This design was run with modified .lib files in place of the original ASAP7 PDK's. Gate delays, capacitances and power were changed (see the excerpt below), so these are not the results of the original ASAP7. The PDK's .lef, .gds and wire RC files are unchanged.

===== src/rtl/mpt_pkg.sv =====
// MPT walker shared types: table entry layout, walk result codes and the
// transaction bundle passed between walker pipeline stages.
package mpt_pkg;

  localparam int MPT_IDX_WIDTH   = 9;
  localparam int MPT_PAGE_OFFSET = 12;
  localparam int MPT_PPN_WIDTH   = 44;
  localparam int MPT_SPA_WIDTH   = 56;
  localparam int MPT_ENTRY_W     = 64;

  typedef enum logic [1:0] {
    ALLOW         = 2'd0,
    FAULT_INVALID = 2'd1,
    FAULT_PERM    = 2'd2
  } mpt_result_e;

  typedef enum logic {
    MPT_WALKING_SKIP = 1'b0,
    MPT_WALKING_DO   = 1'b1
  } mpt_walking_e;

  typedef enum logic [1:0] {
    ACCESS_READ  = 2'd0,
    ACCESS_WRITE = 2'd1,
    ACCESS_EXEC  = 2'd2
  } mpt_access_e;

  typedef struct packed {
    logic [MPT_PPN_WIDTH-1:0] ppn;
  } mmpt_t;

  typedef struct packed {
    logic [9:0]               rsvd_hi;
    logic [MPT_PPN_WIDTH-1:0] ppn;
    logic [4:0]               rsvd_lo;
    logic                     x;
    logic                     w;
    logic                     r;
    logic                     l;
    logic                     v;
  } mpt_entry_t;

  typedef struct packed {
    mpt_walking_e             walking;
    mpt_access_e              access;
    mpt_result_e              result;
    mmpt_t                    mmpt;
    logic [MPT_SPA_WIDTH-1:0] spa;
  } mptw_transaction_t;

  function automatic logic mpt_perm_ok(input mpt_entry_t e,
                                       input mpt_access_e a);
    logic ok;
    ok = 1'b0;
    unique case (a)
      ACCESS_READ:  ok = e.r;
      ACCESS_WRITE: ok = e.w;
      ACCESS_EXEC:  ok = e.x;
      default:      ok = 1'b0;
    endcase
    return ok;
  endfunction

endpackage


===== src/rtl/mpt_entry_check.sv =====
// Combinational decode of one MPT entry for the current walk level.
// Ports: entry_i/access_i/level_i in; done_o (stop walking), result_o, ppn_o.
module mpt_entry_check
  import mpt_pkg::*;
#(
  parameter int MPT_LEVELS = 3,
  parameter int LVL_W      = 2
) (
  input  mpt_entry_t               entry_i,
  input  mpt_access_e              access_i,
  input  logic [LVL_W-1:0]         level_i,
  output logic                     done_o,
  output mpt_result_e              result_o,
  output logic [MPT_PPN_WIDTH-1:0] ppn_o
);

  logic last;
  logic unused_rsvd;

  assign last        = (level_i == LVL_W'(MPT_LEVELS - 1));
  assign unused_rsvd = ^{entry_i.rsvd_hi, entry_i.rsvd_lo};
  assign ppn_o       = entry_i.ppn;

  always_comb begin
    done_o   = 1'b1;
    result_o = FAULT_INVALID;
    // W without R is a reserved encoding, checked before the leaf test
    if (!entry_i.v || (entry_i.w && !entry_i.r)) begin
      result_o = FAULT_INVALID;
    end else if (entry_i.l) begin
      result_o = mpt_perm_ok(entry_i, access_i) ? ALLOW : FAULT_PERM;
    end else if (last) begin
      result_o = FAULT_INVALID;
    end else begin
      done_o = 1'b0;
    end
  end

endmodule


===== src/rtl/mpt_walk_stage.sv =====
// MPT walk stage: forwards SKIP transactions, walks the table for DO ones.
// Ports: clk_i/rst_i, slave/master valid-ready data ports, ctrl stall/flush,
// single-outstanding table read port. MPT_WALK_PERF_EN adds perf counters.
module mpt_walk_stage
  import mpt_pkg::*;
#(
  parameter int PIPELINE_SLAVE_DATA_WIDTH  = 32,
  parameter int PIPELINE_MASTER_DATA_WIDTH = 32,
  parameter int MPT_LEVELS                 = 3,
  parameter int MEM_ADDR_WIDTH             = 56,
  parameter int MEM_DATA_WIDTH             = 64
) (
  input  logic                                  clk_i,
  input  logic                                  rst_i,
  input  logic [PIPELINE_SLAVE_DATA_WIDTH-1:0]  mpt_walk_slave_data,
  input  logic                                  mpt_walk_slave_valid,
  output logic                                  mpt_walk_slave_ready,
  output logic [PIPELINE_MASTER_DATA_WIDTH-1:0] mpt_walk_master_data,
  output logic                                  mpt_walk_master_valid,
  input  logic                                  mpt_walk_master_ready,
  input  logic                                  mpt_walk_ctrl_stall,
  input  logic                                  mpt_walk_ctrl_flush,
  output logic                                  mpt_mem_req,
  input  logic                                  mpt_mem_gnt,
  output logic [MEM_ADDR_WIDTH-1:0]             mpt_mem_addr,
  output logic                                  mpt_mem_we,
  output logic [MEM_DATA_WIDTH-1:0]             mpt_mem_wdata,
  output logic [MEM_DATA_WIDTH/8-1:0]           mpt_mem_be,
  input  logic                                  mpt_mem_valid,
  input  logic [MEM_DATA_WIDTH-1:0]             mpt_mem_rdata
`ifdef MPT_WALK_PERF_EN
  ,
  output logic [31:0]                           mpt_walk_perf_walks_o,
  output logic [31:0]                           mpt_walk_perf_reads_o
`endif
);

  typedef enum logic [2:0] {
    S_IDLE,
    S_REQ,
    S_WAIT,
    S_DRAIN,
    S_DONE
  } state_e;

  localparam int LVL_W  = (MPT_LEVELS > 1) ? $clog2(MPT_LEVELS) : 1;
  localparam int TXN_W  = $bits(mptw_transaction_t);
  localparam int IN_W   = (PIPELINE_SLAVE_DATA_WIDTH > TXN_W) ?
                          PIPELINE_SLAVE_DATA_WIDTH : TXN_W;
  localparam int OUT_W  = (PIPELINE_MASTER_DATA_WIDTH > TXN_W) ?
                          PIPELINE_MASTER_DATA_WIDTH : TXN_W;

  state_e                   state_q, state_d;
  mptw_transaction_t        txn_q, txn_d;
  logic [LVL_W-1:0]         level_q, level_d;
  logic [MPT_PPN_WIDTH-1:0] base_q, base_d;

  mptw_transaction_t        in_txn;
  logic [IN_W-1:0]          in_w;
  logic [OUT_W-1:0]         out_w;
  logic                     unused_bus;
  logic                     accept;
  logic                     grant;
  logic [MPT_IDX_WIDTH-1:0] idx;
  int unsigned              idx_sh;

  mpt_entry_t               entry;
  logic                     chk_done;
  mpt_result_e              chk_result;
  logic [MPT_PPN_WIDTH-1:0] chk_ppn;

  // Bus widths may differ from the bundle; pad or truncate at the edges.
  assign in_w       = IN_W'(mpt_walk_slave_data);
  assign in_txn     = mptw_transaction_t'(in_w[TXN_W-1:0]);
  assign out_w      = OUT_W'(txn_q);
  assign unused_bus = ^{in_w, out_w};

  assign mpt_walk_master_data  = out_w[PIPELINE_MASTER_DATA_WIDTH-1:0];
  assign mpt_walk_master_valid = (state_q == S_DONE) && !rst_i;
  assign mpt_walk_slave_ready  = (state_q == S_IDLE) &&
                                 !mpt_walk_ctrl_stall && !rst_i;
  assign accept = mpt_walk_slave_valid && mpt_walk_slave_ready;

  assign mpt_mem_req   = (state_q == S_REQ) && !mpt_walk_ctrl_stall && !rst_i;
  assign grant         = mpt_mem_req && mpt_mem_gnt;
  assign mpt_mem_we    = 1'b0;
  assign mpt_mem_wdata = '0;
  assign mpt_mem_be    = {(MEM_DATA_WIDTH/8){1'b1}};

  // Level 0 uses the most significant index slice of the address.
  always_comb begin
    idx_sh = MPT_PAGE_OFFSET +
             MPT_IDX_WIDTH * (MPT_LEVELS - 1 - int'(level_q));
    idx    = MPT_IDX_WIDTH'(txn_q.spa >> idx_sh);
  end

  // Address is a pure function of held state, so it is stable across stalls.
  assign mpt_mem_addr = (state_q == S_REQ) ?
                        MEM_ADDR_WIDTH'({base_q, idx, 3'b000}) : '0;

  assign entry = mpt_entry_t'(MPT_ENTRY_W'(mpt_mem_rdata));

  mpt_entry_check #(
    .MPT_LEVELS(MPT_LEVELS),
    .LVL_W     (LVL_W)
  ) u_check (
    .entry_i (entry),
    .access_i(txn_q.access),
    .level_i (level_q),
    .done_o  (chk_done),
    .result_o(chk_result),
    .ppn_o   (chk_ppn)
  );

  always_comb begin
    state_d = state_q;
    txn_d   = txn_q;
    level_d = level_q;
    base_d  = base_q;
    unique case (state_q)
      S_IDLE: begin
        if (accept && !mpt_walk_ctrl_flush) begin
          txn_d = in_txn;
          if (in_txn.walking == MPT_WALKING_SKIP) begin
            txn_d.result = ALLOW;
            state_d      = S_DONE;
          end else begin
            level_d = '0;
            base_d  = in_txn.mmpt.ppn;
            state_d = S_REQ;
          end
        end
      end
      S_REQ: begin
        if (mpt_walk_ctrl_flush) begin
          state_d = grant ? S_DRAIN : S_IDLE;
        end else if (grant) begin
          state_d = S_WAIT;
        end
      end
      S_WAIT: begin
        // A response coinciding with flush is the one we would drain.
        if (mpt_walk_ctrl_flush) begin
          state_d = mpt_mem_valid ? S_IDLE : S_DRAIN;
        end else if (mpt_mem_valid) begin
          if (chk_done) begin
            txn_d.result = chk_result;
            state_d      = S_DONE;
          end else begin
            base_d  = chk_ppn;
            level_d = level_q + LVL_W'(1);
            state_d = S_REQ;
          end
        end
      end
      S_DRAIN: begin
        if (mpt_mem_valid) state_d = S_IDLE;
      end
      S_DONE: begin
        if (mpt_walk_ctrl_flush || mpt_walk_master_ready) state_d = S_IDLE;
      end
      default: state_d = S_IDLE;
    endcase
  end

  always_ff @(posedge clk_i) begin
    if (rst_i) begin
      state_q <= S_IDLE;
      txn_q   <= '0;
      level_q <= '0;
      base_q  <= '0;
    end else begin
      state_q <= state_d;
      txn_q   <= txn_d;
      level_q <= level_d;
      base_q  <= base_d;
    end
  end

`ifdef MPT_WALK_PERF_EN
  logic        walk_done;
  logic [31:0] walks_q;
  logic [31:0] reads_q;

  assign walk_done = (state_q == S_WAIT) && !mpt_walk_ctrl_flush &&
                     mpt_mem_valid && chk_done;

  always_ff @(posedge clk_i) begin
    if (rst_i) begin
      walks_q <= '0;
      reads_q <= '0;
    end else begin
      if (walk_done) walks_q <= walks_q + 32'd1;
      if (grant)     reads_q <= reads_q + 32'd1;
    end
  end

  assign mpt_walk_perf_walks_o = walks_q;
  assign mpt_walk_perf_reads_o = reads_q;
`endif

endmodule


===== config.mk =====
export PLATFORM = asap7
export DESIGN_NAME = mpt_walk_stage
export DESIGN_NICKNAME = d
export VERILOG_FILES = /design/src/rtl/mpt_pkg.sv /design/src/rtl/mpt_entry_check.sv /design/src/rtl/mpt_walk_stage.sv
export SDC_FILE = /design/constraint.sdc
export NUM_CORES = 1
export LEC_CHECK = 0
export BUFFER_PORTS_ARGS = -buffer_cell BUFx2_ASAP7_75t_R
export CAP_MARGIN = 40
export CORE_UTILIZATION = 35
export CORNER = WC
export CTS_BUF_LIST = BUFx8_ASAP7_75t_R
export CTS_CLUSTER_DIAMETER = 25
export CTS_CLUSTER_SIZE = 8
export DETAILED_ROUTE_END_ITERATION = 10
export PLACE_DENSITY = 0.74
export SYNTH_ARGS = -nofsm -noshare
export SYNTH_HDL_FRONTEND = slang
export SYNTH_SLANG_ARGS = --single-unit
export WC_NLDM_LIB_FILES = /design/modified/asap7sc7p5t_AO_RVT_SS_nldm_211120.lib /design/modified/asap7sc7p5t_INVBUF_RVT_SS_nldm_220122.lib /design/modified/asap7sc7p5t_OA_RVT_SS_nldm_211120.lib /design/modified/asap7sc7p5t_SIMPLE_RVT_SS_nldm_211120.lib /design/modified/asap7sc7p5t_SEQ_RVT_SS_nldm_220123.lib

===== constraint.sdc =====
# times in ps, capacitances in fF
create_clock -name clk_i -period 490 [get_ports clk_i]
set_clock_uncertainty 15 [all_clocks]
set_input_delay 98 -clock clk_i [delete_from_list [all_inputs] [get_ports clk_i]]
set_output_delay 98 -clock clk_i [all_outputs]
set_load 10 [all_outputs]

===== asap7_excerpts/config.mk =====
# Some lines of asap7/config.mk
# A value set with ?= is a default, which the design's own settings replace.
export DONT_USE_CELLS          = *x1p*_ASAP7* *xp*_ASAP7*
export DONT_USE_CELLS          += SDF* ICG*
export PLACE_DENSITY ?= 0.60
export MIN_ROUTING_LAYER       ?= M2
export MIN_CLK_ROUTING_LAYER   ?= M4
export MAX_ROUTING_LAYER       ?= M7

===== asap7_excerpts/tech.lef =====
# Some lines of asap7/lef/asap7_tech_1x_201209.lef
LAYER M1
  TYPE ROUTING ;
  DIRECTION VERTICAL ;
  PITCH 0.036 ;
  WIDTH 0.018 ;
END M1
LAYER M2
  TYPE ROUTING ;
  DIRECTION HORIZONTAL ;
  WIDTH 0.018 ;
  PITCH 0.045 0.036 ;
END M2
LAYER M3
  TYPE ROUTING ;
  DIRECTION VERTICAL ;
  PITCH 0.036 ;
  WIDTH 0.018 ;
END M3
LAYER M4
  TYPE ROUTING ;
  DIRECTION HORIZONTAL ;
  PITCH 0.048 ;
  WIDTH 0.024 ;
END M4
LAYER M5
  TYPE ROUTING ;
  DIRECTION VERTICAL ;
  PITCH 0.048 ;
  WIDTH 0.024 ;
END M5
LAYER M6
  TYPE ROUTING ;
  DIRECTION HORIZONTAL ;
  PITCH 0.064 ;
  WIDTH 0.032 ;
END M6
LAYER M7
  TYPE ROUTING ;
  DIRECTION VERTICAL ;
  PITCH 0.064 ;
  WIDTH 0.032 ;
  TYPE ROUTING ;
  DIRECTION VERTICAL ;
END M7
# Some lines of asap7/lef/asap7sc7p5t_28_R_1x_220121a.lef
SITE asap7sc7p5t
  CLASS CORE ;
  SIZE 0.054 BY 0.270 ;
END asap7sc7p5t

===== asap7_excerpts/setRC.tcl =====
# Some lines of asap7/setRC.tcl
# kohm/um and fF/um, for estimates until the routed wires are extracted.
set_layer_rc -layer M2 -resistance 4.62311E-02 -capacitance 1.84542E-01
set_layer_rc -layer M3 -resistance 3.63251E-02 -capacitance 1.53955E-01
set_layer_rc -layer M4 -resistance 2.03083E-02 -capacitance 1.89434E-01
set_layer_rc -layer M5 -resistance 1.93005E-02 -capacitance 1.71593E-01
set_layer_rc -layer M6 -resistance 1.18619E-02 -capacitance 1.76146E-01
set_layer_rc -layer M7 -resistance 1.25311E-02 -capacitance 1.47030E-01
set_wire_rc -signal -resistance 3.23151E-02 -capacitance 1.73323E-01
set_wire_rc -clock -resistance 5.13971E-02 -capacitance 1.44549E-01

===== asap7_excerpts/modified/cells.lib =====
/* Modified .lib (not the original ASAP7 values) */
/* An excerpt, not the whole library; the values are the modified ones that the flow read. Cells:
   for some kinds of gate, the type with the most instances after synthesis (run 1). Some cells of
   the worst setup path after layout (run 1) are included. Delay tables are given for some arcs of
   that path, cut to the rows and columns near its slews and loads. The other tables are samples,
   cut to their first index points. Units and nominal conditions, the same in each file, are given
   once. Other cells, attributes and tables are omitted. */
/* /design/modified/asap7sc7p5t_AO_RVT_SS_nldm_211120.lib (modified) */
library (asap7sc7p5t_AO_RVT_SS_nldm_211120) {
  delay_model : table_lookup;
  capacitive_load_unit (1,ff);
  leakage_power_unit : "1pW";
  time_unit : "1ps";
  voltage_unit : "1V";
  nom_voltage : 0.63;
  lu_table_template (delay_template_7x7_x1) {
    variable_1 : input_net_transition;
    variable_2 : total_output_net_capacitance;
  }
  cell (AO21x1_ASAP7_75t_R) {
    area : 0.08748;
    leakage_power () {
      value : 1212.63;
    }
    pin (Y) {
      direction : output;
      function : "(A1 * A2) + (B)";
      timing () {
        related_pin : "A1";
        timing_sense : positive_unate;
        timing_type : combinational;
        cell_rise (delay_template_7x7_x1) {
          index_1 ("5, 10, 20");
          index_2 ("0.72, 1.44");
          values ( \
            "32.3801, 39.2704", \
            "34.0371, 40.9315", \
            "37.242, 44.0913" \
          );
        }
      }
    }
    pin (A1) {
      direction : input;
      capacitance : 0.514506;
    }
    pin (A2) {
      direction : input;
      capacitance : 0.528252;
    }
    pin (B) {
      direction : input;
      capacitance : 0.529141;
    }
  }
}
/* /design/modified/asap7sc7p5t_INVBUF_RVT_SS_nldm_220122.lib (modified) */
library (asap7sc7p5t_INVBUF_RVT_SS_nldm_211120) {
  lu_table_template (delay_template_7x7_x1) {
    variable_1 : input_net_transition;
    variable_2 : total_output_net_capacitance;
  }
  power_lut_template (power_template_7x7_x1) {
    variable_1 : input_transition_time;
    variable_2 : total_output_net_capacitance;
  }
  cell (BUFx2_ASAP7_75t_R) {
    area : 0.0729;
    leakage_power () {
      value : 1565.3;
    }
    pin (Y) {
      direction : output;
      function : "A";
      timing () {
        related_pin : "A";
        timing_sense : positive_unate;
        timing_type : combinational;
        cell_rise (delay_template_7x7_x1) {
          index_1 ("10, 20, 40");
          index_2 ("1.44, 2.88, 5.76, 11.52, 23.04");
          values ( \
            "21.3064, 25.6167, 33.3613, 48.5599, 78.4396", \
            "24.2166, 28.488, 36.3203, 51.4593, 81.4301", \
            "29.7286, 34.0167, 41.8563, 56.9273, 86.9057" \
          );
        }
      }
      internal_power () {
        related_pin : "A";
        rise_power (power_template_7x7_x1) {
          index_1 ("5, 10, 20");
          index_2 ("1.44, 2.88");
          values ( \
            "0.151997, 0.15892", \
            "0.149896, 0.156587", \
            "0.145272, 0.150942" \
          );
        }
      }
    }
    pin (A) {
      direction : input;
      capacitance : 0.673645;
    }
  }
  cell (BUFx3_ASAP7_75t_R) {
    area : 0.08748;
    pin (Y) {
      direction : output;
      function : "A";
      timing () {
        related_pin : "A";
        timing_sense : positive_unate;
        timing_type : combinational;
        cell_rise (delay_template_7x7_x1) {
          index_1 ("10, 20, 40, 80");
          index_2 ("1.44, 2.88");
          values ( \
            "18.9417, 21.9864", \
            "21.9859, 25.0105", \
            "27.4174, 30.4767", \
            "35.2758, 38.4614" \
          );
        }
      }
    }
    pin (A) {
      direction : input;
      capacitance : 0.78165;
    }
  }
  cell (INVx1_ASAP7_75t_R) {
    area : 0.04374;
    leakage_power () {
      value : 516.225;
    }
    pin (Y) {
      direction : output;
      function : "!A";
      timing () {
        related_pin : "A";
        timing_sense : negative_unate;
        timing_type : combinational;
        cell_rise (delay_template_7x7_x1) {
          index_1 ("5, 10");
          index_2 ("0.72, 1.44");
          values ( \
            "13.0162, 19.1565", \
            "15.3342, 21.5169" \
          );
        }
      }
    }
    pin (A) {
      direction : input;
      capacitance : 0.636643;
    }
  }
}
/* /design/modified/asap7sc7p5t_OA_RVT_SS_nldm_211120.lib (modified) */
library (asap7sc7p5t_OA_RVT_SS_nldm_211120) {
  lu_table_template (delay_template_7x7_x1) {
    variable_1 : input_net_transition;
    variable_2 : total_output_net_capacitance;
  }
  power_lut_template (power_template_7x7_x1) {
    variable_1 : input_transition_time;
    variable_2 : total_output_net_capacitance;
  }
  cell (OA211x2_ASAP7_75t_R) {
    area : 0.11664;
    leakage_power () {
      value : 1257.04;
    }
    pin (Y) {
      direction : output;
      function : "(A1 * B * C) + (A2 * B * C)";
      timing () {
        related_pin : "A1";
        timing_sense : positive_unate;
        timing_type : combinational;
        cell_rise (delay_template_7x7_x1) {
          index_1 ("5, 10");
          index_2 ("1.44, 2.88, 5.76");
          values ( \
            "27.9971, 32.8252, 40.9071", \
            "29.0238, 33.8401, 41.9318" \
          );
        }
      }
      internal_power () {
        related_pin : "C";
        when : "(!A1 * A2 * B)";
        rise_power (power_template_7x7_x1) {
          index_1 ("5, 10, 20");
          index_2 ("1.44, 2.88");
          values ( \
            "0.0966167, 0.0991486", \
            "0.0961624, 0.0987017", \
            "0.0953624, 0.0981034" \
          );
        }
      }
    }
    pin (A1) {
      direction : input;
      capacitance : 0.597324;
    }
    pin (A2) {
      direction : input;
      capacitance : 0.635452;
    }
    pin (B) {
      direction : input;
      capacitance : 0.481723;
    }
    pin (C) {
      direction : input;
      capacitance : 0.495206;
    }
  }
}
/* /design/modified/asap7sc7p5t_SIMPLE_RVT_SS_nldm_211120.lib (modified) */
library (asap7sc7p5t_SIMPLE_RVT_SS_nldm_211120) {
  lu_table_template (delay_template_7x7_x1) {
    variable_1 : input_net_transition;
    variable_2 : total_output_net_capacitance;
  }
  cell (AND2x2_ASAP7_75t_R) {
    area : 0.08748;
    pin (Y) {
      direction : output;
      function : "(A * B)";
      timing () {
        related_pin : "B";
        timing_sense : positive_unate;
        timing_type : combinational;
        cell_rise (delay_template_7x7_x1) {
          index_1 ("40, 80, 160");
          index_2 ("1.44, 2.88");
          values ( \
            "41.1122, 47.0378", \
            "50.787, 56.8875", \
            "64.088, 70.4351" \
          );
        }
      }
    }
    pin (A) {
      direction : input;
      capacitance : 0.50567;
    }
    pin (B) {
      direction : input;
      capacitance : 0.554138;
    }
  }
  cell (AND3x1_ASAP7_75t_R) {
    area : 0.08748;
    leakage_power () {
      value : 1100.69;
    }
    pin (Y) {
      direction : output;
      function : "(A * B * C)";
      timing () {
        related_pin : "A";
        timing_sense : positive_unate;
        timing_type : combinational;
        cell_rise (delay_template_7x7_x1) {
          index_1 ("20, 40");
          index_2 ("2.88, 5.76, 11.52");
          values ( \
            "55.1147, 75.038, 113.907", \
            "61.2401, 81.1616, 120.057" \
          );
        }
      }
    }
    pin (A) {
      direction : input;
      capacitance : 0.619995;
    }
    pin (B) {
      direction : input;
      capacitance : 0.57758;
    }
    pin (C) {
      direction : input;
      capacitance : 0.576688;
    }
  }
  cell (NAND2x1_ASAP7_75t_R) {
    area : 0.08748;
    leakage_power () {
      value : 591.542;
    }
    pin (Y) {
      direction : output;
      function : "(!A) + (!B)";
      timing () {
        related_pin : "A";
        timing_sense : negative_unate;
        timing_type : combinational;
        cell_rise (delay_template_7x7_x1) {
          index_1 ("5, 10, 20");
          index_2 ("0.72, 1.44, 2.88");
          values ( \
            "17.8135, 23.4619, 34.5208", \
            "19.7702, 25.4671, 36.5719", \
            "23.9802, 29.6425, 40.7476" \
          );
        }
      }
    }
    pin (A) {
      direction : input;
      capacitance : 0.887903;
    }
    pin (B) {
      direction : input;
      capacitance : 0.887466;
    }
  }
  cell (NOR2x1_ASAP7_75t_R) {
    area : 0.08748;
    leakage_power () {
      value : 1271.38;
    }
    pin (Y) {
      direction : output;
      function : "(!A * !B)";
      timing () {
        related_pin : "A";
        timing_sense : negative_unate;
        timing_type : combinational;
        cell_rise (delay_template_7x7_x1) {
          index_1 ("5, 10, 20");
          index_2 ("0.72, 1.44, 2.88");
          values ( \
            "17.5703, 23.4294, 35.0198", \
            "19.6268, 25.5294, 37.1674", \
            "23.1868, 29.1335, 40.8423" \
          );
        }
      }
    }
    pin (A) {
      direction : input;
      capacitance : 1.23167;
    }
    pin (B) {
      direction : input;
      capacitance : 1.25191;
    }
  }
  cell (OR4x1_ASAP7_75t_R) {
    area : 0.10206;
    leakage_power () {
      value : 640.429;
    }
    pin (Y) {
      direction : output;
      function : "(A) + (B) + (C) + (D)";
      timing () {
        related_pin : "A";
        timing_sense : positive_unate;
        timing_type : combinational;
        cell_rise (delay_template_7x7_x1) {
          index_1 ("5, 10, 20");
          index_2 ("0.72, 1.44");
          values ( \
            "20.8799, 26.1654", \
            "22.9096, 28.1961", \
            "26.7393, 32.0368" \
          );
        }
      }
    }
    pin (A) {
      direction : input;
      capacitance : 0.692485;
    }
    pin (B) {
      direction : input;
      capacitance : 0.63735;
    }
    pin (C) {
      direction : input;
      capacitance : 0.632316;
    }
    pin (D) {
      direction : input;
      capacitance : 0.656183;
    }
  }
  cell (TIEHIx1_ASAP7_75t_R) {
    area : 0.04374;
    leakage_power () {
      value : 0.891531;
    }
    pin (H) {
      direction : output;
      function : "1";
    }
  }
  cell (XNOR2x2_ASAP7_75t_R) {
    area : 0.16038;
    leakage_power () {
      value : 3542.36;
    }
    pin (Y) {
      direction : output;
      function : "(A * B) + (!A * !B)";
      timing () {
        related_pin : "A";
        timing_sense : positive_unate;
        timing_type : combinational;
        when : "B";
        cell_rise (delay_template_7x7_x1) {
          index_1 ("5, 10");
          index_2 ("1.44, 2.88, 5.76");
          values ( \
            "27.0698, 32.0655, 40.6972", \
            "28.1932, 33.1907, 41.8233" \
          );
        }
      }
    }
    pin (A) {
      direction : input;
      capacitance : 0.857081;
    }
    pin (B) {
      direction : input;
      capacitance : 0.815851;
    }
  }
}
/* /design/modified/asap7sc7p5t_SEQ_RVT_SS_nldm_220123.lib (modified) */
library (asap7sc7p5t_SEQ_RVT_SS_nldm_220123) {
  lu_table_template (delay_template_7x7) {
    variable_1 : input_net_transition;
    variable_2 : total_output_net_capacitance;
  }
  power_lut_template (passive_power_template_7x1) {
    variable_1 : input_transition_time;
  }
  cell (DFFHQNx1_ASAP7_75t_R) {
    area : 0.2916;
    leakage_power () {
      value : 1920.43;
    }
    pin (QN) {
      direction : output;
      function : "IQN";
      timing () {
        related_pin : "CLK";
        timing_sense : non_unate;
        timing_type : rising_edge;
        cell_rise (delay_template_7x7) {
          index_1 ("10, 20, 40");
          index_2 ("1.44, 2.88");
          values ( \
            "68.9361, 79.952", \
            "72.1704, 83.1821", \
            "78.1528, 89.1642" \
          );
        }
      }
    }
    pin (CLK) {
      direction : input;
      capacitance : 0.611894;
      internal_power () {
        when : "(!D * !QN)";
        fall_power (passive_power_template_7x1) {
          index_1 ("5, 10");
          values ( \
            "0.500945, 0.498611" \
          );
        }
      }
    }
    pin (D) {
      direction : input;
      capacitance : 0.718875;
    }
    ff (IQN,IQNN) {
      clocked_on : "CLK";
      next_state : "!D";
    }
  }
}

Results with the modified .lib:
-- Yosys cells after proc, flatten, opt, wreduce, memory -nomap -nowiden
Index checks and enable logic that the tools add are counted.
- register bits: 81
- latch bits: 0
- bits in writable memories: 0
- memory bits (read-only): 0
- bits of input ports: 104
- output and inout bits: 164
- logic and storage cells: 56
- memories kept: 0
- add/subtract/negate cells: 3
- multipliers: 1
- div/mod/pow operators: 0
- magnitude comparators: 0
- equal/unequal tests: 10
- shifts and indexed selects: 1
- muxes and demuxes: 15
- bitwise logic cells: 2
- reduce and logical (&&, ||, !) cells: 20
- operators with widths (operator ; number):
    $mux 56 ; 1
    $shr 32x32->9 ; 1
    $mux 3 ; 8
    $pmux 3 s5 ; 1
    $add 5x8->9 const A ; 1
    $logic_and 1x1->1 ; 9
    $mul 5x3->8 const A ; 1
    $eq 3x2->1 const B ; 2
    $ne 3x3->1 const B ; 2
    $logic_not 1->1 ; 5
    $reduce_and 5->1 ; 1
    $mux 2 ; 2
    $ne 2x1->1 const B ; 2
    $reduce_and 4->1 ; 1
    $eq 3x1->1 const B ; 1
    $eq 3x3->1 const B ; 1
    $logic_not 3->1 ; 1
    $mux 1 ; 3
    $sub 2x2->3 const A ; 1
    $add 2x1->2 const B ; 1
    $eq 2x2->1 const B ; 1
    $logic_or 1x1->1 ; 2
    $ne 2x2->1 const B ; 1
    $not 1->1 ; 2
    $reduce_and 2->1 ; 1

-- Logic depth before layout (Yosys ltp)
Gate-level depths: netlist (run 1).
- word-level depth: 8
- mapped depth: 8
- mapped depth without buffers: 5

-- Cells and area by module
Synthesis (run 1) repeated with hierarchy kept, for this count alone.
- cells, all modules: 564
- area, all modules: 65.012 µm²
- modules (own cells, without submodules) (module ; times used ; cells an instance ; area an instance (µm²) ; seq. area each (µm²)):
    mpt_walk_stage ; 1 ; 507 ; 60.784 ; 23.620
    mpt_entry_check ; 1 ; 57 ; 4.228 ; 0.000

-- Least setup slack after synthesis (run 1)
No wires, ideal clock.
- path kind: register to output
- start point: register state_q[2]
- end point: output port mpt_mem_addr[15]
- data arrival time: 395.2 ps
- data required time: 377.0 ps
- slack: -18.2 ps
- stages on the path, launching flop included: 6
- buffers on the path: 2
- path through: DFFHQNx1 NAND2x1 OR2x2 BUFx2 BUFx2 NOR2x1
- longest elaborated chain between the ends: 2
- RTL lines (element ; RTL line ; source):
    start, declared ; mpt_walk_stage.sv:53 ; state_e state_q, state_d;
    start signal, assigned ; mpt_walk_stage.sv:173 ; state_q <= state_d;
    $eq 3x1->1 ; mpt_walk_stage.sv:98 ; assign mpt_mem_addr = (state_q == S_REQ) ?
    $mux 56 ; mpt_walk_stage.sv:98 ;
    end, declared ; mpt_walk_stage.sv:25 ; output logic [MEM_ADDR_WIDTH-1:0] mpt_mem_addr,
Every way passes these cells.

-- Worst setup path in the final report (run 1)
- start point: register state_q[2]
- end point: output port mpt_walk_slave_ready
- longest elaborated chain between the ends: 3
- RTL lines (element ; RTL line ; source):
    $logic_not 3->1 ; mpt_walk_stage.sv:80 ; assign mpt_walk_slave_ready = (state_q == S_IDLE) &&
    $logic_and 1x1->1 ; mpt_walk_stage.sv:80 ;
    $logic_and 1x1->1 ; mpt_walk_stage.sv:81 ; !mpt_walk_ctrl_stall && !rst_i;
    end, declared ; mpt_walk_stage.sv:17 ; output logic mpt_walk_slave_ready,
Every way passes these cells.

-- Use of the excerpt's cells after synthesis (run 1)
- instances and area (cell type ; number ; area (µm²)):
    BUFx2 ; 105 ; 7.654
    OA211x2 ; 91 ; 10.614
    DFFHQNx1 ; 81 ; 23.620
    NAND2x1 ; 58 ; 5.074
    NOR2x1 ; 47 ; 4.112
    INVx1 ; 41 ; 1.793
    AO21x1 ; 34 ; 2.974
    AND3x1 ; 10 ; 0.875
    AND2x2 ; 8 ; 0.700
    OR4x1 ; 3 ; 0.306
    BUFx3 ; 2 ; 0.175
    XNOR2x2 ; 1 ; 0.160
    TIEHIx1 ; 1 ; 0.044
    types not in the excerpt (17) ; 34 ; 3.951
    total ; 516 ; 62.052

-- Slew, load and delay along the final worst setup path (run 1)
Loads are pin plus wire capacitance. Wire resistance can move a delay away from a plain table lookup.
- path kind: register to output
- clock arrival at the launching flip-flop: 67.7 ps
- arc by arc (cell type ; timing arc ; edge in and out ; input wire delay (ps) ; input transition (ps) ; fanout ; output load (fF) ; arc delay (ps) ; arrival at the output (ps)):
    DFFHQNx1 ; CLK -> QN ; rise -> rise ; 0.0 ; 27.0 ; 2 ; 1.77 ; 76.7 ; 144.4
    BUFx3 ; A -> Y ; rise -> rise ; 0.1 ; 38.5 ; 2 ; 1.56 ; 27.2 ; 171.7
    BUFx2 ; A -> Y ; rise -> rise ; 0.2 ; 12.0 ; 4 ; 2.82 ; 25.9 ; 197.8
    AND3x1 ; A -> Y ; rise -> rise ; 0.2 ; 21.4 ; 4 ; 4.78 ; 68.4 ; 266.3
    AND2x2 ; B -> Y ; rise -> rise ; 0.6 ; 82.4 ; 1 ; 0.86 ; 48.7 ; 315.6
    BUFx2 ; A -> Y ; rise -> rise ; 0.1 ; 17.5 ; 1 ; 10.35 ; 46.9 ; 362.5
- data arrival time: 363.9 ps
- data required time: 377.0 ps
- slack: 13.1 ps

Results with the modified .lib:
==> results_dict.tcl, run 1 <==
set metrics [dict create \
    detailedRoute.firstPassIterationCount 3 \
    ctsRootBufferMaster "BUFx8_ASAP7_75t_R" \
    required_ps 377 \
    worst_setup_path_end_kind "primary output" \
    timing.fmax_ghz 2.10 \
    power.leakage_nw 792 \
    p_sw_frac 0.384 \
    setup_viol 0 \
    worst-slew-pin-transition_ps 151 \
    cts-buffers-inserted 9 \
    drt-wirelength-per-cell_um 1.92 \
    ys_ff_latch 81 \
    placement.io_buffers 175 \
    yosys_warning_count 1 \
    fp.dieArea_um2 235 \
    detailed_place.area_um2 74.2 \
    worstSkewPairLatency_ps 68 \
    synthCells 516 \
    via_count 4884 \
    p_seq_frac 0.412 \
    wirelength_um 1520 \
    first_pass_grt_wire_length_um 2260 \
    status "completed" \
    die_h_um 15.3 \
    timing.critical_path.to "mpt_walk_slave_ready" \
    number_of_global_route_vias_before_repair 4667 \
    finalHoldViolations 0 \
    mostFrequentLayoutCell "BUFx2_ASAP7_75t_R" \
    tritoncts "done" \
    layout-drive-gt1-share 0.486 \
    dp_hpwl_um 1140 \
    r2r-start "state_q[2]" \
    drtAntennaViolNets 0 \
    drcViolationCount 0 \
    pwr_density_cell_nw_per_um2 5920 \
    p_int_uw 285 \
    start_kind "flop" \
    tritoncts_num_sinks 81 \
    postSynthAreaPerCell_um2 0.120 \
    clkPwrFrac 0.309 \
    layout.cells.most_common_list "BUFx2_ASAP7_75t_R, OA211x2_ASAP7_75t_R, DFFHQNx1_ASAP7_75t_R, TIELOx1_ASAP7_75t_R, NAND2x1_ASAP7_75t_R" \
    num-nets-final 793 \
    largest_net_degree_at_the_start_of_global_routing 82 \
    synth_largest_area_cell "DFFHQNx1_ASAP7_75t_R" \
    timing.reg2reg.worst_path_depth 7 \
    gr-total-overflow 0 \
    min_period_over_period 0.973 \
    boundaryPins 268 \
    path_max_fanout 4 \
    ir_drop_v 0.00227 \
    syn-cell-area_um2 62.1 \
    post_layout_nonfiller_instances 792 \
    detailedRoute.firstIterationViolations 133 \
    cap_violations 0 \
    setup.reg_to_reg.worst_slack_ps 19 \
    total_switching_power_uw 178 \
    timing.final.max_slew_violations 0 \
    synth-seq-area-share 0.381 \
    antennaDiodeCount 0 \
    fin_area_um2 78.3 \
    totalPowerFinal_uw 464 \
    gp_routability_congestion 0.577 \
    unrepaired_setup_endpoints_after_global_routing "no" \
    worstHoldPathType "input port to flop" \
    dpl.cell_count 772 \
    max-slew-margin-rel 0.527 \
    setup.worst_path.class "flop to primary output" \
    fin_hold_ws_ps 48.7 \
    initial_cell_density_of_the_core 0.353 \
    cts_buffer_depth 2 \
    core_area_um2 176 \
    crit_start "state_q[2]" \
    areaGrowthSynthToFinish_pct 26.2 \
    fillers 903 \
    ff_latch_area_um2 23.6 \
    cts_hold_buf 0 \
    finalCriticalPeriod_ps 477 \
    number_of_distinct_library_cell_variants_in_the_gate_level_netlist_after_synthesis 30 \
    gr-usage-all-layers 0.0768 \
    multiInputGateArea_um2 27.9 \
    placement_rows 49 \
    synth.top_cells.by_area "DFFHQNx1_ASAP7_75t_R, OA211x2_ASAP7_75t_R, BUFx2_ASAP7_75t_R" \
    route.detailed.vias_per_inst 6.17 \
    timing.rr.end "base_q[5]" \
    ctsHtreeMaxLevel 3 \
    cts.clk_slew.worst_paths_ps 27 \
    die_span_x_um 15.3 \
    netlist.area_leader.share 0.381 \
    cp.arrival_ps 364 \
    hp-start "mpt_walk_slave_data[5]" \
    combPwrFrac 0.279 \
]
==> power by group through the flow <==
stage | combinational (mW) | clock, mW | sequential [mW]
2_1_floorplan | 0.110 | 0 | 0.198
3_3_place_gp | 0.125 | 0 | 0.198
3_5_place_dp | 0.124 | 0 | 0.198
4_1_cts | 0.126 | 0.145 | 0.191
5_1_grt | 0.134 | 0.150 | 0.191
6_report | 0.129 | 0.143 | 0.191
==> per-stage QoR <==
stage | setup TNS (ps) | util | setup slack, ps
3_3_place_gp | 0 | 0.422 | 16.4
4_1_cts | 0 | 0.443 | 0.0858
3_5_place_dp | 0 | 0.422 | 13.6
6_report | 0 | 0.445 | 13.1
2_1_floorplan | -728 | - | -18.2
5_1_grt | 0 | 0.445 | 1.20
==> worst max-delay path, stage by stage, from the launching register on <==
cell and delay [ps]:
DFFHQNx1_ASAP7_75t_R 77, BUFx3_ASAP7_75t_R 27, BUFx2_ASAP7_75t_R 26, AND3x1_ASAP7_75t_R 68, AND2x2_ASAP7_75t_R 49, BUFx2_ASAP7_75t_R 47
==> final cells by class <==
cell class | count | area share
multi-input combinational | 278 | 0.356
sequential | 81 | 0.302
timing repair buffer | 201 | 0.200
tie | 76 | 0.0425
tap | 98 | 0.0365
inverter | 42 | 0.0242
clock buffer | 9 | 0.0201
clock inverter | 7 | 0.0182
==> per-layer routing <==
metal  global-route usage  wire (um)  vias to the layer above
M1                      -          -                     1928
M2                  0.161        542                     2421
M3                  0.122        567                      417
M4                 0.0722        308                      118
M5                 0.0310        100                        0
M6                      0          0                        0
M7                      0          0                        -
==> sequential cells by signal (all words and copies together) (netlist names) <==
| register | count |
|---|---|
| state_q | 3 |
| base_q | 44 |
| mpt_walk_master_data | 32 |
| level_q | 2 |
==> cells by family after synthesis <==
| family | after synthesis | share of synthesized area |
|---|---|---|
| simple gates | 136 | 0.196 |
| flops | 81 | 0.381 |
| other cells | 2 | 0.00141 |
| xor+xnor | 1 | 0.00258 |
| compound gates | 141 | 0.249 |
| buf+inv | 155 | 0.171 |
==> how the worst min path moves through the flow <==
stage                                    end  slack [ps]  depth (start not counted)
floorplan                          base_q[0]          94                          2
global placement                  base_q[19]          96                          2
detailed placement                base_q[25]          96                          2
CTS                  mpt_walk_master_data[5]          48                          2
global route        mpt_walk_master_data[10]          45                          2
finish               mpt_walk_master_data[5]          49                          2
==> synth_stat cells <==
library cell	number
AO21x1_ASAP7_75t_R	34
BUFx6f_ASAP7_75t_R	2
AO32x1_ASAP7_75t_R	1
AND3x2_ASAP7_75t_R	1
OAI21x1_ASAP7_75t_R	2
OR3x1_ASAP7_75t_R	2
OR4x1_ASAP7_75t_R	3
AND3x1_ASAP7_75t_R	10
NOR2x1_ASAP7_75t_R	47
AND2x2_ASAP7_75t_R	8
OR2x2_ASAP7_75t_R	2
AO211x2_ASAP7_75t_R	1
BUFx4f_ASAP7_75t_R	3
NAND2x1_ASAP7_75t_R	58
BUFx2_ASAP7_75t_R	105
NOR3x1_ASAP7_75t_R	1
TIEHIx1_ASAP7_75t_R	1
OA22x2_ASAP7_75t_R	1
BUFx12f_ASAP7_75t_R	1
TIELOx1_ASAP7_75t_R	1
XNOR2x2_ASAP7_75t_R	1
OA21x2_ASAP7_75t_R	11
INVx1_ASAP7_75t_R	41
OR5x1_ASAP7_75t_R	1
NAND3x1_ASAP7_75t_R	1
OA211x2_ASAP7_75t_R	91
DFFHQNx1_ASAP7_75t_R	81
BUFx3_ASAP7_75t_R	2
AND4x1_ASAP7_75t_R	2
INVx2_ASAP7_75t_R	1
==> timing repair <==
item                                    CTS  global route
setup buffers                             2             1
gates cloned                              0             1
pin swaps                                 1             2
endpoints found under the setup margin   52            52
gates resized for setup                  35             7
Note: power is estimated with default switching activity, not from simulation.
==> inputs of run 2 (changes only) <==
--- a/config.mk
+++ b/config.mk
@@ -14,6 +14,7 @@
 export CTS_CLUSTER_SIZE = 8
 export DETAILED_ROUTE_END_ITERATION = 10
 export PLACE_DENSITY = 0.74
+export SETUP_SLACK_MARGIN = 10.0
 export SYNTH_ARGS = -nofsm -noshare
 export SYNTH_HDL_FRONTEND = slang
 export SYNTH_SLANG_ARGS = --single-unit
==> constraint.sdc (replaced) <==
# times in ps, capacitances in fF
create_clock -name clk_i -period 490 [get_ports clk_i]
set_clock_uncertainty 15 [all_clocks]
set_input_delay 49 -clock clk_i [delete_from_list [all_inputs] [get_ports clk_i]]
set_output_delay 49 -clock clk_i [all_outputs]
set_load 10 [all_outputs]
Results with the modified .lib:
==> run 2 against run 1 <==
  * Register-to-register slack better by 8 ps
  * Highest routed layer unchanged
  * Sequential power is essentially flat
  * Power fell by 0.86%
  * Die area did not move
  * Sequential cell count is the same
==> results_dict.tcl, run 2 (synthesized netlist as in run 1, its figures left out) <==
set metrics [dict create \
    status "completed" \
    clkPwrFrac 0.297 \
    tritoncts_num_sinks 81 \
    total_switching_power_uw 174 \
    wirelength_um 1520 \
    p_seq_frac 0.417 \
    crit_chain "BUFx3 -> NAND2x2 -> OR2x2 -> BUFx24 -> NOR2x2 -> BUFx6f" \
    drt-wirelength-per-cell_um 1.88 \
    die_h_um 15.3 \
    timing.fmax_ghz 2.07 \
    layout.core_utilization 0.454 \
    p_sw_frac 0.378 \
    dpl.cell_count 765 \
    placement_rows 49 \
    critPathMaxStageDelay_ps 76 \
    gr-total-overflow 0 \
    worstSkewPairLatency_ps 66 \
    finalCriticalPeriod_ps 483 \
    largest_net_degree_at_the_start_of_global_routing 92 \
    drcViolationCount 0 \
    areaGrowthSynthToFinish_pct 28.5 \
    boundaryPins 268 \
    cts.clk_slew.worst_paths_ps 25 \
    cp.arrival_ps 419 \
    core_area_um2 176 \
    required_ps 426 \
    setup.worst_path.class "flop to primary output" \
    path_max_fanout 44 \
    number_of_global_route_vias_before_repair 4603 \
    timing.final.max_slew_violations 0 \
    gp_routability_congestion 0.574 \
    route.detailed.vias_per_inst 6.14 \
    unrepaired_setup_endpoints_after_global_routing "yes" \
    die_span_x_um 15.3 \
    post_layout_nonfiller_instances 809 \
    start_kind "flop" \
    detailedRoute.firstPassIterationCount 4 \
    detailedRoute.firstIterationViolations 143 \
    initial_cell_density_of_the_core 0.353 \
    detailed_place.area_um2 73.9 \
    via_count 4964 \
    layout-drive-gt1-share 0.516 \
    pwr_density_cell_nw_per_um2 5760 \
    worst_setup_path_end_kind "primary output" \
    num-nets-final 811 \
    cts-buffers-inserted 9 \
    regMostFlops "base_q" \
    worst-slew-pin-transition_ps 145 \
    max-slew-margin-rel 0.547 \
    ctsRootBufferMaster "BUFx8_ASAP7_75t_R" \
    fin_area_um2 79.8 \
    gr-usage-all-layers 0.0742 \
    totalPowerFinal_uw 460 \
    first_pass_grt_wire_length_um 2210 \
    worstHoldPathType "input port to flop" \
    ctsHtreeMaxLevel 3 \
    mostFrequentLayoutCell "BUFx2_ASAP7_75t_R" \
    dp_hpwl_um 1100 \
    layout.cells.most_common_list "BUFx2_ASAP7_75t_R, OA211x2_ASAP7_75t_R, DFFHQNx1_ASAP7_75t_R, TIELOx1_ASAP7_75t_R, NAND2x1_ASAP7_75t_R" \
    combPwrFrac 0.286 \
    largest_register_ffs 44 \
    power.leakage_nw 793 \
    ir_drop_v 0.00155 \
    drtAntennaViolNets 0 \
    antennaDiodeCount 0 \
    placement.io_buffers 175 \
    cap_violations 0 \
    min_period_over_period 0.985 \
    crit_slowest_cell "DFFHQNx1_ASAP7_75t_R" \
    setup_viol 0 \
    fp.dieArea_um2 235 \
    cts_buffer_depth 2 \
    tritoncts "done" \
    finalHoldViolations 0 \
    p_int_uw 285 \
]
==> run 2: cell type report <==
type,instances,area [um^2]
tie cells,76,3.32
clock buffers,9,1.57
multi-input cells,278,28.6
repair buffers,219,17.0
fillers,913,96.0
flip-flops and latches,81,23.6
clock inverters,6,0.846
inverters,42,1.88
well taps,98,2.86
==> run 2: per-stage QoR <==
| step | hold WS (ps) | setup TNS (ps) | setup slack (ps) |
|---|---|---|---|
| after floorplan | 54.8 | 0 | 30.8 |
| after global placement | 75.1 | 0 | 55.0 |
| after detailed placement | 75.2 | 0 | 56.0 |
| after CTS | 0.636 | 0 | 12.1 |
| after global routing | -0.276 | -10.1 | -3.27 |
| final | 2.00 | 0 | 7.15 |
==> run 2: power groups by stage <==
stage | registers, mW | clock network [mW] | logic [mW]
after global placement | 0.198 | 0 | 0.123
after detailed placement | 0.198 | 0 | 0.123
final | 0.192 | 0.137 | 0.131
after global routing | 0.192 | 0.144 | 0.136
after CTS | 0.191 | 0.138 | 0.125
after floorplan | 0.198 | 0 | 0.110
==> run 2: repair_timing <==
item | in CTS | in global routing
endpoints found under the setup margin | 44 | 39
setup buffers | 1 | 1
hold endpoints to repair | 0 | 27
gates resized for setup | 3 | 28
pin swaps | 0 | 4
hold buffers | 0 | 27
==> run 2: worst paths after layout <==
check | cells past startpoint | from | slack (ps) | end
setup / recovery | 6 | state_q[2] | 7 | mpt_mem_addr[13]
hold / removal | 2 | mpt_walk_slave_data[29] | 2 | mpt_walk_master_data[29]
setup reg to reg | 6 | state_q[1] | 27 | base_q[4]
hold reg to reg | 2 | base_q[26] | 97 | base_q[26]
==> run 2: worst max-delay path, delay by kind of cell (launching register included) <==
kind	cells	cell delay, ps
buf+inv	3	110
flops	1	76
simple gates	3	124
==> run 2: per-layer routing <==
| metal | vias up | share of wire | track usage | routed length [um] |
|---|---|---|---|---|
| M1 | 1963 | - | - | - |
| M2 | 2496 | 0.35 | 0.157 | 537 |
| M3 | 389 | 0.39 | 0.117 | 587 |
| M4 | 116 | 0.19 | 0.0712 | 296 |
| M5 | 0 | 0.064 | 0.0269 | 97 |
| M6 | 0 | 0 | 0 | 0 |
| M7 | - | 0 | 0 | 0 |
==> inputs of run 3 (changes only) <==
--- a/config.mk
+++ b/config.mk
@@ -13,7 +13,7 @@
 export CTS_CLUSTER_DIAMETER = 25
 export CTS_CLUSTER_SIZE = 8
 export DETAILED_ROUTE_END_ITERATION = 10
-export PLACE_DENSITY = 0.74
+export PLACE_DENSITY_LB_ADDON = 0.1
 export SETUP_SLACK_MARGIN = 10.0
 export SYNTH_ARGS = -nofsm -noshare
 export SYNTH_HDL_FRONTEND = slang
==> constraint.sdc (replaced) <==
# times in ps, capacitances in fF
create_clock -name clk_i -period 400 [get_ports clk_i]
set_clock_uncertainty 15 [all_clocks]
set_input_delay 40 -clock clk_i [delete_from_list [all_inputs] [get_ports clk_i]]
set_output_delay 40 -clock clk_i [all_outputs]
set_load 10 [all_outputs]
Results with the modified .lib:
==> run 3 against run 2 <==
  * Via count rose by 8.9%
  * Sequential share of layout area fell by 5.4 points
  * Power rose by 26%
  * Clock power rose by 13%
  * Critical path type unchanged
  * Worst setup slack got worse by 36 ps
  * Clock-buffer cell count did not move
  * Utilization rose by 10 points
  * Critical path depth did not move
  * First-iteration DRC count fell by 34%
  * Combinational power rose by 43%
  * Die area did not move
  * The run now ends with setup timing unresolved
  * Non-clock buffer count rose by 95
==> results_dict.tcl, run 3 (synthesized netlist as in run 1, its figures left out) <==
set metrics [dict create \
    status "finished with violations" \
    violations_in_the_final_reports "setup timing" \
    combPwrFrac 0.324 \
    post_layout_nonfiller_instances 905 \
    die_span_x_um 15.3 \
    layout-drive-gt1-share 0.659 \
    antennaDiodeCount 0 \
    dr_wl_m3_um 803 \
    cts-buffers-inserted 9 \
    drcViolationCount 0 \
    finalCriticalPeriod_ps 429 \
    required_ps 345 \
    setup.worst_path.class "flop to primary output" \
    setup_ws_ps -28.9 \
    critPathTopFamily "buffers and inverters" \
    tritoncts_num_sinks 81 \
    number_of_global_route_vias_before_repair 5537 \
    cap_violations 0 \
    worstHoldPathType "input port to flop" \
    first_pass_grt_wire_length_um 2760 \
    wirelength_um 1780 \
    timing.fmax_ghz 2.33 \
    route.detailed.vias_per_inst 5.98 \
    path_max_fanout 8 \
    largest_net_degree_at_the_start_of_global_routing 47 \
    initial_cell_density_of_the_core 0.353 \
    core_area_um2 176 \
    layout.core_utilization 0.555 \
    ctsHtreeMaxLevel 3 \
    p_sw_frac 0.372 \
    num-nets-final 906 \
    fillers 905 \
    crit_slowest_cell "DFFHQNx1_ASAP7_75t_R" \
    die_h_um 15.3 \
    drt-wirelength-per-cell_um 1.96 \
    cts_buffer_depth 2 \
    dp_hpwl_um 1230 \
    worstSkewPairLatency_ps 66 \
    ir_drop_v 0.00234 \
    boundaryPins 268 \
    p_seq_frac 0.408 \
    detailedRoute.firstPassIterationCount 4 \
    gr-usage-all-layers 0.0934 \
    via_count 5408 \
    gr-total-overflow 0 \
    finalHoldViolations 0 \
    setup.reg_to_reg.worst_slack_ps -25 \
    clkPwrFrac 0.268 \
    worst-path-buf-inv 4 \
    max-slew-margin-rel 0.547 \
    setup_viol 101 \
    routedLengthm2_um 626 \
    drtAntennaViolNets 0 \
    fp.dieArea_um2 235 \
    worst-slew-pin-transition_ps 145 \
    ctsRootBufferMaster "BUFx8_ASAP7_75t_R" \
    dpl.cell_count 790 \
    placement_rows 49 \
    start_kind "flop" \
    placement.io_buffers 175 \
    tritoncts "done" \
    timing.final.max_slew_violations 0 \
    cts.clk_slew.worst_paths_ps 24 \
    min_period_over_period 1.07 \
    cp.arrival_ps 374 \
    crit_chain "BUFx3 -> OR2x2 -> BUFx10 -> BUFx12f -> NOR2x2 -> BUFx6f" \
    unrepaired_setup_endpoints_after_global_routing "yes" \
    critPathMaxStageDelay_ps 79 \
    layout.cells.most_common_list "BUFx2_ASAP7_75t_R, OA211x2_ASAP7_75t_R, DFFHQNx1_ASAP7_75t_R, TIELOx1_ASAP7_75t_R, BUFx6f_ASAP7_75t_R" \
    mostFrequentLayoutCell "BUFx2_ASAP7_75t_R" \
    gp_routability_congestion 0.554 \
    areaGrowthSynthToFinish_pct 57.1 \
    total_switching_power_uw 215 \
    p_int_uw 362 \
    routed_wl_m4_um 228 \
    regMostFlops "base_q" \
    power.leakage_nw 1250 \
    detailedRoute.firstIterationViolations 95 \
    largest_register_ffs 44 \
    worst_setup_path_end_kind "primary output" \
    pwr_density_cell_nw_per_um2 5930 \
]
run 3: cell types whose count changed in the layout (fill, tap and decap cells not counted), moves of 7 or more:
cell                 change
NOR2x2_ASAP7_75t_R      +31
NOR2x1_ASAP7_75t_R      -31
BUFx12f_ASAP7_75t_R     +16
BUFx2_ASAP7_75t_R        +7
NAND2x1_ASAP7_75t_R     -38
NAND2x2_ASAP7_75t_R     +38
BUFx6f_ASAP7_75t_R      +58
BUFx3_ASAP7_75t_R        +9
run 3: path summary, 6_finish.rpt:
kind,startpoint,end,depth (start not counted)
min,rst_i,state_q[0],3
min reg2reg,base_q[33],base_q[33],2
max reg2reg,state_q[2],level_q[0],7
max,state_q[0],mpt_mem_addr[45],6
run 3: power by group through the flow:
stage	clock network [mW]	logic, mW	registers, mW
after CTS	0.156	0.183	0.236
after global routing	0.163	0.194	0.237
final	0.155	0.187	0.236
after floorplan	0	0.137	0.243
after global placement	0	0.162	0.243
after detailed placement	0	0.162	0.243
run 3: layout make-up:
| class | instances | area [um^2] | share of cell area |
|---|---|---|---|
| inverter | 42 | 1.92 | 0.0197 |
| clock buffer | 9 | 1.57 | 0.0161 |
| tap | 98 | 2.86 | 0.0293 |
| timing repair buffer | 314 | 31.1 | 0.319 |
| tie | 76 | 3.32 | 0.0341 |
| sequential | 81 | 23.6 | 0.242 |
| clock inverter | 7 | 0.423 | 0.00434 |
| multi-input combinational | 278 | 32.7 | 0.336 |
run 3: through the flow:
stage          hold WS, ps  power [mW]  setup slack [ps]  instance area, um^2  TNS, ps
6_report              3.09       0.579             -28.9                 97.5    -1591
5_1_grt               2.26       0.593             -40.1                 97.5    -2912
4_1_cts               2.21       0.576             -29.0                 96.1    -2148
3_5_place_dp          66.2       0.405             -14.6                 78.9     -353
3_3_place_gp          65.9       0.404             -8.38                 78.9     -179
2_1_floorplan         45.8       0.380             -35.4                 68.1    -2668
run 3: timing repair:
action,4_1_cts,5_1_grt
endpoints found under the setup margin,101,107
resized for setup,233,24
hold buffers,76,0
setup buffers,11,4
hold endpoints to repair,76,0
pin swaps,15,11
gates cloned,12,0
run 3: routing by layer:
layer  up-vias  global-route usage  part of all wire
M1        2154                   -                 -
M2        2745               0.189              0.35
M3         378               0.180              0.45
M4         131              0.0522              0.13
M5           0              0.0383             0.065
M6           0                   0                 0
M7           -                   0                 0
run 3: worst reg2reg max path, stage by stage (launching register included):
cell,delay [ps]
DFFHQNx1_ASAP7_75t_R,79
INVx2_ASAP7_75t_R,23
OR4x1_ASAP7_75t_R,72
OR4x1_ASAP7_75t_R,78
BUFx8_ASAP7_75t_R,50
BUFx6f_ASAP7_75t_R,28
XNOR2x2_ASAP7_75t_R,36
AND2x4_ASAP7_75t_R,28
